===== config.mk =====
export PLATFORM = ihp-sg13g2
export DESIGN_NAME = ser_loader4
export DESIGN_NICKNAME = d
export VERILOG_FILES = /design/src/rtl/ser_loader4.sv
export SDC_FILE = /design/constraint.sdc
export NUM_CORES = 1
export LEC_CHECK = 0
export CORE_AREA = 20 20 83 86
export DETAILED_ROUTE_END_ITERATION = 10
export DIE_AREA = 0 0 103 106
export DONT_BUFFER_PORTS = 1
export GPL_TIMING_DRIVEN = 0
export PLACE_DENSITY = 0.42
export SLEW_MARGIN = 20
export SYNTH_ARGS = -nofsm -noshare
export SYNTH_HDL_FRONTEND = slang
export SYNTH_SLANG_ARGS = --single-unit

===== constraint.sdc =====
create_clock -name clk -period 1.7 [get_ports clk]
set_clock_uncertainty 0.2 [all_clocks]
set_input_delay 0.255 -clock clk [delete_from_list [all_inputs] [get_ports clk]]
set_output_delay 0.255 -clock clk [all_outputs]
set_load 0.005 [all_outputs]

===== src/rtl/ser_loader4.sv =====
// ser_loader4: serial-to-parallel word assembler with a downstream load strobe.
// Collects WIDTH valid serial bits after a start request. When the last bit
// is accepted it publishes the word on d_out and, in the next cycle, pulses
// load_en once so a downstream register can capture it.
//
// Ports:
//   clk        rising-edge clock
//   reset      synchronous active-low reset
//   start      begin a new word (only honoured when idle)
//   bit_valid  serial_in holds a valid bit this cycle
//   serial_in  serial data bit
//   abort      drop the word in progress (only while shifting)
//   d_out      last complete word; changes only when a word completes
//   load_en    one-cycle strobe for the downstream register enable
//   busy       high while shifting or loading
//   bit_cnt    bits accepted in the current word
module ser_loader4 #(
    parameter int unsigned WIDTH     = 4,
    parameter bit          MSB_FIRST = 1'b1,
    localparam int unsigned CntW     = $clog2(WIDTH + 1)
) (
    input  logic             clk,
    input  logic             reset,
    input  logic             start,
    input  logic             bit_valid,
    input  logic             serial_in,
    input  logic             abort,
    output logic [WIDTH-1:0] d_out,
    output logic             load_en,
    output logic             busy,
    output logic [CntW-1:0]  bit_cnt
);

    typedef enum logic [1:0] {StIdle, StShift, StLoad} state_e;

    state_e            state_q, state_d;
    logic [WIDTH-1:0]  sr_q, sr_d;
    logic [WIDTH-1:0]  sr_shift;
    logic [CntW-1:0]   cnt_q, cnt_d;
    logic [WIDTH-1:0]  dout_q, dout_d;
    logic              load_q, load_d;
    logic              busy_q, busy_d;

    // MSB-first pushes bits in from the bottom so the first bit ends up on top;
    // LSB-first pushes in from the top so the first bit ends up at bit 0.
    assign sr_shift = MSB_FIRST ? {sr_q[WIDTH-2:0], serial_in}
                                : {serial_in, sr_q[WIDTH-1:1]};

    always_comb begin
        state_d = state_q;
        sr_d    = sr_q;
        cnt_d   = cnt_q;
        dout_d  = dout_q;
        unique case (state_q)
            StIdle: begin
                // abort is meaningless here, so start always wins
                if (start) begin
                    state_d = StShift;
                    cnt_d   = '0;
                    sr_d    = '0;
                end
            end
            StShift: begin
                // abort beats a valid bit in the same cycle
                if (abort) begin
                    state_d = StIdle;
                    cnt_d   = '0;
                end else if (bit_valid) begin
                    sr_d  = sr_shift;
                    cnt_d = cnt_q + CntW'(1);
                    if (cnt_q == CntW'(WIDTH - 1)) begin
                        state_d = StLoad;
                        dout_d  = sr_shift;
                    end
                end
            end
            StLoad: begin
                // start and abort are both ignored; bit_cnt keeps WIDTH
                state_d = StIdle;
            end
            default: begin
                state_d = StIdle;
            end
        endcase
        // Outputs are decoded from the next state so they come straight off flops.
        load_d = (state_d == StLoad);
        busy_d = (state_d != StIdle);
    end

    always_ff @(posedge clk) begin
        if (!reset) begin
            state_q <= StIdle;
            sr_q    <= '0;
            cnt_q   <= '0;
            dout_q  <= '0;
            load_q  <= 1'b0;
            busy_q  <= 1'b0;
        end else begin
            state_q <= state_d;
            sr_q    <= sr_d;
            cnt_q   <= cnt_d;
            dout_q  <= dout_d;
            load_q  <= load_d;
            busy_q  <= busy_d;
        end
    end

    assign d_out   = dout_q;
    assign load_en = load_q;
    assign busy    = busy_q;
    assign bit_cnt = cnt_q;

endmodule


* After elaboration in Yosys (flattened, before gate mapping)
Index checks and enable logic that the tools add are counted.
Word-level totals: output and inout port bits 9, input port bits 6, logic and storage cells 34, register bits 14
Operators by class: bitwise operators 1, reductions and logical operators 6, muxes and demuxes 13, add/subtract/negate cells 1, equal/unequal tests 7
Operators with widths (number):
- 3-bit two-way mux | 6
- 3-bit case mux with 2 select lines | 2
- 2-bit two-way mux | 4
- 4-bit AND reduction | 2
- 2-bit != test, second input constant | 3
- 2-bit case mux with 2 select lines | 1
- 2-bit nonzero test | 2
- 3-bit by 1-bit adder with 3-bit output, second input constant | 1
- 3-bit by 2-bit == test with 1-bit output, second input constant | 1
- 3-bit != test, second input constant | 1
- 3-bit AND reduction | 1
- 2-bit by 1-bit == test with 1-bit output, second input constant | 1
- 2-bit == test, second input constant | 1
- 2-bit logical NOT | 1
- 1-bit NOT | 1

* Logic depth before layout (Yosys ltp)
Gate-level depths: netlist (run 1).
depth after elaboration 6, mapped depth 4, gate-level depth less buffers 4

* Least setup slack after synthesis (run 1)
OpenSTA, ideal clock, no wires.
path type input port to flip-flop, from in abort, to reg dout_q[0], in the netlist d_out[0], path buffers 0, arrival 810 ps, cell stages on the path 4, data required time 1373 ps, setup slack 562 ps, library setup time 127 ps, cells stage by stage nand2b_2 -> nor4_2 -> nand3_1 -> o21ai_1
Between the ends: longest elaborated chain between the ends 2
Ends and longest elaborated chain:
- start, declared | line 27 | input logic abort,
- 1-bit NOT (no source line)
- 4-bit AND reduction (no source line)
- end signal, assigned | line 102 | dout_q <= dout_d;
- end, declared | line 40 | logic [WIDTH-1:0] dout_q, dout_d;
Every way passes these cells. A chain may end at the register's enable or synchronous reset.

==> results of run 1 <==
path summary, 6_finish.rpt:
| check | start | end | slack [ns] | depth (start not counted) |
|---|---|---|---|---|
| max | load_en | d_out[0] | 0.43 | 4 |
| min | bit_valid | state_q[0] | 0.04 | 2 |
| min reg2reg | sr_q[2] | sr_q[2] | 0.11 | 2 |
| max reg2reg | load_en | d_out[0] | 0.43 | 4 |
sequential cells by signal, summed over array words and instances, names as in the netlist:
name and count:
state_q 1, sr_q 3, busy 1, d_out 4, load_en 1, bit_cnt 3
cell usage in the layout, fill, tap and decap left out, types with 2 or more instances in the layout:
cell type and n:
nand4_1 2, nand3_1 7, inv_1 5, tiehi 13
nand3b_1 2, buf_2 3, a221oi_1 2, dfrbpq_1 13
a21oi_1 2, nor2_1 4, nand2b_1 4, o21ai_1 9
nand2_1 10, dlygate4sd3_1 2, buf_1 4
layout make-up:
cell class	count	area share, %
plain buffers	2	1.11
clock buffers	3	2.09
clock inverters	1	0.418
inverters	4	1.67
multi-input cells	48	35.0
flip-flops and latches	13	48.9
tie cells	13	7.24
repair buffers	4	3.62
power breakdown:
group | total (mW) | switching [mW] | internal (mW)
Clock | 0.105 | 0.0678 | 0.0375
Sequential | 0.416 | 0.00253 | 0.413
Combinational | 0.0269 | 0.0159 | 0.0109
Total | 0.548 | 0.0862 | 0.462
critical path, cell delays in order, from the launching register on:
cell and delay, ns:
dfrbpq_1 0.26, nand2b_1 0.13, nor4_2 0.34, nand3_1 0.17
o21ai_1 0.05
cells by family after synthesis:
family	after synthesis	synth area share (%)
compound gates	13	11.3
buf+inv	6	3.19
flops	13	56.1
other cells	1	0.639
simple gates	35	28.8
layer usage:
metal	up-vias	wire, um
Metal1	273	-
Metal2	194	1030
Metal3	2	983
Metal4	0	7
Metal5	-	0
==> impl_metrics.toml, run 1 <==
[drt]
first_pass_iters = 2
wl_um = 2020
remaining_drc_errors = 0
drtAntennaViolNets = 0
wl_per_cell_um = 23.0
first_iter_violations = 11
vias_per_cell = 5.33
vias = 469

[placed_design]
dp_hpwl_um = 1590
dp_slack_ns = 0.404
gp_congestion = 0.479
portBuffers = 0
dp_cells = 82
dpl_cell_area_um2 = 1240

[synth]
synth_most_common_cell = "dfrbpq_1"
synthTopCellsByCount = "13 x dfrbpq_1, 10 x nand2_1, 9 x o21ai_1"
seq_area_frac_synth_pct = 56.1
yosysUniqueCellTypes = 19
syn_inst = 68
synth.largest_area_cell = "dfrbpq_1"
syn_area_um2 = 1140
ys_top_cells_by_area = "dfrbpq_1 56%, o21ai_1 7.2%, nand2_1 6.4%"
syn_area_per_cell_um2 = 16.7
ys_seq_elements = 13
synth_top_cell_area_share_pct = 56.1
ys.flop_type = "dfrbpq_1"
yosysWarnings = 1

[cts]
ctsResizeCount = 0
cts_buffers = 3
cts.clk_slew.worst_paths_ns = 0.08
cts.path.max_buffers = 2
holdBufCountCts = 2
cts_sinks = 13
clk_latency_ns = 0.18
cts_root_buffer = "buf_2"
cts_setup_buffers = 0
htree_levels = 1
cts_tree = "done"

[timing]
finalSetupTns_ns = 0
worst_slack_ns = 0.434
worst_pin_slew_ns = 0.373
relSlewSlack_pct = 85.1
hold_viol_final = 0
drv_slew = 0
setup-violations-final = 0
rsz0062_at_grt = "false"
drv_fanout = 0
period_needed_ns = 1.27
fin_crit_sh_pct = 74.5
whs_ns = 0.0392
max_freq_mhz = 790

[grt]
metal2_usage_pct = 6.53
busiest_layer = "Metal2"
grt_util_metal3_pct = 4.58
grt_pass1_vias = 459
grt_pass1_wl_um = 3020
grt-ovfl-total = 0
track_usage_pct = 2.71
use_metal4_pct = 0
grt_start_max_net_pins = 9
grt_antenna_before_repair = 0

[finish]
fill_cells = 252
syn2layout_area_growth_pct = 14.7
seqCellArea_um2 = 637
multi_input_area_um2 = 455
final_area_um2 = 1300
fin_util_pct = 34.5
drive_gt1_share_pct = 5.68
num_antenna_cells = 0
layout.nets = 95
fin_cells = 88

[critical_path]
cp-start-kind = "register"
crit_fanout = 8
setup.worst_path.end_class = "register"
worstPathArrival_ns = 1.12
worstSetupPathType = "register to register"
cp.required_ns = 1.56

[floorplan]
die_area_um2 = 10900
rows = 16
io_pins = 15
n_tap_cell = 0
initial_utilization_pct = 30.1
die_x_um = 103
die_h_um = 106
core_um2 = 3770

[flow_run]
cap_violations = 0

[min_path]
hold_path_class = "primary input to register"

[power_and_ir_drop]
power_mw = 0.548
power_density_nw_per_um2 = 421
ir_worst_vdd_v = 0.00162
p_leak_nw = 157

[outcome]
status = "complete, no violations"
(Power assumes the default switching activity.)
==> run 2: changes to the inputs <==
clock period = 1.25 ns   (was 1.7 ns; I/O delays follow)
==> impl_metrics.toml, run 2 (synthesis gave the netlist of run 1 again) <==
[cts]
cts.clk_slew.worst_paths_ns = 0.08
clk_latency_ns = 0.18
cts_buffers = 3
cts.path.max_buffers = 2
cts_tree = "done"
cts_sinks = 13
htree_levels = 1
cts_root_buffer = "buf_2"

[drt]
vias_per_cell = 5.26
wl_per_cell_um = 22.2
vias = 489
first_iter_violations = 16
drtAntennaViolNets = 0
wl_um = 2060
first_pass_iters = 3
remaining_drc_errors = 0

[finish]
final_cell_mix = "13 x tiehi, 11 x dfrbpq_1, 10 x nand2_1, 9 x o21ai_1, 7 x nand3_1"
fill_cells = 248
drive_gt1_share_pct = 9.68
num_antenna_cells = 0
largest_register_ffs = 4
fin_cells = 93
fin_util_pct = 36.4
syn2layout_area_growth_pct = 20.9
final_common_cell = "tiehi"
layout.nets = 100

[critical_path]
crit_path_max_incr_delay_ns = 0.40
setup.worst_path.end_class = "register"
path_cells = "nand2b_2 -> dlygate4sd3_1 -> a21oi_1 -> and2_1"
cp-start-kind = "register"
cp_num_cells = 4
path_delay_family = "buffers and inverters"
cp.required_ns = 1.12
crit_buf_inv = 1
r2r_cells = 4
cp_slowest_cell = "dlygate4sd3_1"
worstPathArrival_ns = 1.05
crit_fanout = 4
worstSetupPathType = "register to register"

[grt]
grt_start_max_net_pins = 9
grt_antenna_before_repair = 0
metal2_usage_pct = 6.80
grt_util_metal3_pct = 4.64
busiest_layer = "Metal2"
use_metal4_pct = 0
grt_pass1_wl_um = 3110
track_usage_pct = 2.78
grt-ovfl-total = 0
grt_pass1_vias = 484

[timing]
period_needed_ns = 1.18
setup-violations-final = 0
worst_slack_ns = 0.0692
drv_fanout = 0
max_freq_mhz = 847
rsz0062_at_grt = "false"
worst_pin_slew_ns = 0.211
relSlewSlack_pct = 91.6
hold_viol_final = 0
drv_slew = 0
fin_crit_sh_pct = 94.5

[power_and_ir_drop]
power_density_nw_per_um2 = 547
ir_worst_vdd_v = 0.00239
p_leak_nw = 154

[floorplan]
die_h_um = 106
io_pins = 15
die_x_um = 103
initial_utilization_pct = 30.1
rows = 16
die_area_um2 = 10900
n_tap_cell = 0
core_um2 = 3770

[min_path]
hold_path_class = "primary input to register"
whs_path_depth = 3

[placed_design]
dp_slack_ns = -0.0158
gp_congestion = 0.479
dp_cells = 82
portBuffers = 0
dp_hpwl_um = 1590

[flow_run]
cap_violations = 0

[outcome]
status = "complete, no violations"
run 2: changes by cell type in the layout (fill, tap and decap cells not counted), sizes merged:
cell,before,now
dlygate4sd3,2,5
buf,7,9
run 2: final timing paths:
| path | to | slack (ns) | start |
|---|---|---|---|
| worst max-delay path | state_q[0] | 0.07 | state_q[0] |
| worst min-delay path | d_out[0] | 0.01 | reset |
| worst min register to register | sr_q[2] | 0.11 | sr_q[2] |
| worst max register to register | state_q[0] | 0.07 | state_q[0] |
run 2: report_power, final:
group	switching [mW]	internal, mW
logic	0.0224	0.0198
clock network	0.0906	0.0509
registers	0.00350	0.563
run 2: worst reg2reg max path: stages, from the launching register on:
cell and delay (ns):
dfrbpq_2 0.22, nand2b_2 0.08, dlygate4sd3_1 0.40, a21oi_1 0.08, and2_1 0.09
run 2: layout make-up:
cell class / count / area, um2 / area share (%)
flip-flops and latches: 13 / 640 / 46.6
multi-input cells: 48 / 455 / 33.2
repair buffers: 9 / 114 / 8.32
tie cells: 13 / 94.3 / 6.87
clock buffers: 3 / 27.2 / 1.98
inverters: 4 / 21.8 / 1.59
plain buffers: 2 / 14.5 / 1.06
clock inverters: 1 / 5.44 / 0.396
run 2: metal layers:
metal	wire length, um	share of wire, %
Metal2	1050	51
Metal3	1000	49
Metal4	7	0.34
Metal5	0	0
run 2: per-stage QoR:
| stage | hold slack, ns | TNS, ns | power, mW | instance area (um2) |
|---|---|---|---|---|
| finish | 0.0134 | 0 | 0.751 | 1370 |
| detailed placement | 0.0924 | -0.0303 | 0.612 | 1240 |
| global route | 0.0229 | 0 | 0.777 | 1370 |
| global placement | 0.0900 | 0 | 0.610 | 1220 |
| CTS | 0.0110 | 0 | 0.759 | 1370 |
| floorplan | 0.0718 | 0 | 0.603 | 1220 |
run 2: what timing repair did:
action,in CTS,in global routing
setup buffers,2,0
resized for setup,0,2
endpoints found under the setup margin,3,4
hold endpoints to repair,6,0
pin swaps,1,0
hold buffers,5,0
==> run 3: changes to the inputs <==
CAP_MARGIN = 20   (was not set)
CELL_PAD_IN_SITES_DETAIL_PLACEMENT = 1   (was not set)
CELL_PAD_IN_SITES_GLOBAL_PLACEMENT = 1   (was not set)
PLACE_DENSITY = 0.51   (was 0.42)
==> impl_metrics.toml, run 3 (synthesis gave the netlist of run 1 again) <==
[outcome]
status = "complete, no violations"

[critical_path]
worstSetupPathType = "register to register"
cp-start-kind = "register"
cp.required_ns = 1.12
crit_fanout = 4
worstPathArrival_ns = 1.06
worstReg2RegStart = "state_q[0]"
setup.worst_path.end_class = "register"
r2r_setup_slack_ns = 0.05
r2r_cells = 4
r2r-end = "state_q[0]"

[drt]
wl_metal2_um = 1150
route.metal4.wl_um = 0
first_pass_iters = 2
first_iter_violations = 22
vias_per_cell = 5.36
vias = 509
wl_per_cell_um = 24.1
drtAntennaViolNets = 0
remaining_drc_errors = 0
wl_um = 2290
wl_metal3_um = 1140

[grt]
grt-ovfl-total = 0
grt_start_max_net_pins = 9
grt_pass1_vias = 561
grt_antenna_before_repair = 0
grt_pass1_wl_um = 3460
track_usage_pct = 3.04

[timing]
max_freq_mhz = 834
relSlewSlack_pct = 90.8
worst_pin_slew_ns = 0.231
period_needed_ns = 1.20
worst_slack_ns = 0.0515
drv_slew = 0
setup-violations-final = 0
fin_crit_sh_pct = 95.9
drv_fanout = 0
hold_viol_final = 0

[floorplan]
n_tap_cell = 0
die_h_um = 106
initial_utilization_pct = 30.1
core_um2 = 3770
die_area_um2 = 10900
die_x_um = 103
io_pins = 15
rows = 16

[finish]
num_antenna_cells = 0
final_common_cell = "tiehi"
final_cell_mix = "13 x tiehi, 11 x dfrbpq_1, 10 x nand2_1, 9 x o21ai_1"
drive_gt1_share_pct = 8.42
layout.nets = 102
largest_register_ffs = 4
syn2layout_area_growth_pct = 22.0
final_area_um2 = 1390
fin_cells = 95

[placed_design]
dp_cells = 82
dp_hpwl_um = 1670
dp_slack_ns = -0.00762
dpl_cell_area_um2 = 1240
portBuffers = 0
gp_congestion = 0.478

[cts]
cts.path.max_buffers = 2
cts_buffers = 3
cts_root_buffer = "buf_2"
cts.clk_slew.worst_paths_ns = 0.08
cts_sinks = 13
cts_tree = "done"
clk_latency_ns = 0.18
htree_levels = 1

[power_and_ir_drop]
ir_worst_vdd_v = 0.00211
power_density_nw_per_um2 = 545
p_leak_nw = 145
power_mw = 0.755

[flow_run]
cap_violations = 0

[min_path]
whs_endpoint = "bit_cnt[1]"
worstHoldStart = "reset"
hold_path_class = "primary input to register"
whs_path_depth = 3
==> run 3: cell count changes in the layout (fill, tap and decap cells not counted), sizes merged <==
cell	delta
buf	+2
==> run 3: worst max-delay path: stages, from the launching register on <==
cell           delay [ns]
dfrbpq_2             0.22
nand2b_2             0.08
dlygate4sd3_1        0.40
a21oi_1              0.08
and2_1               0.10
==> run 3: timing repair <==
action | CTS | global route
setup endpoints to repair | 3 | 3
hold endpoints to repair | 6 | 0
setup buffers | 4 | 0
pin swaps | 1 | 0
gates resized for setup | 0 | 2
hold buffers | 5 | 0
==> run 3: power breakdown <==
group          switching (mW)  internal (mW)
clock                  0.0942         0.0510
combinational          0.0237         0.0198
sequential            0.00362          0.563
total                   0.122          0.634
==> run 3: stage by stage <==
step	TNS, ns	util, %	hold WS, ns
2_1_floorplan	0	-	0.0718
3_3_place_gp	0	32.4	0.0977
3_5_place_dp	-0.00762	32.8	0.0990
4_1_cts	0	36.6	0.0215
5_1_grt	-0.000733	36.7	0.0471
6_report	0	36.7	0.0207
==> run 3: worst max path at each step <==
stage / from / cells past startpoint / slack [ns] / end
finish: state_q[0] / 4 / 0.05 / state_q[0]
global placement: bit_cnt[0] / 4 / 0.002 / d_out[0]
CTS: state_q[0] / 4 / 0.03 / state_q[0]
floorplan: load_en / 4 / 0.18 / d_out[0]
global route: state_q[0] / 4 / -0.0007 / state_q[0]
detailed placement: bit_cnt[0] / 4 / -0.008 / d_out[2]
==> run 3: per-layer routing <==
| layer | part of all wire, % | up-vias | GRT usage, % |
|---|---|---|---|
| Metal1 | - | 285 | - |
| Metal2 | 50 | 224 | 6.94 |
| Metal5 | 0 | - | 0 |
| Metal3 | 50 | 0 | 5.43 |
| Metal4 | 0 | 0 | 0 |
==> run 3: cell type report <==
| cell class | count | area [um2] |
|---|---|---|
| Fill cell | 276 | 2390 |
| Sequential cell | 13 | 640 |
| Multi-Input combinational cell | 48 | 455 |
| Timing Repair Buffer | 11 | 127 |
| Tie cell | 13 | 94.3 |
| Clock buffer | 3 | 27.2 |
| Inverter | 4 | 21.8 |
| Buffer | 2 | 14.5 |
| Clock inverter | 1 | 5.44 |
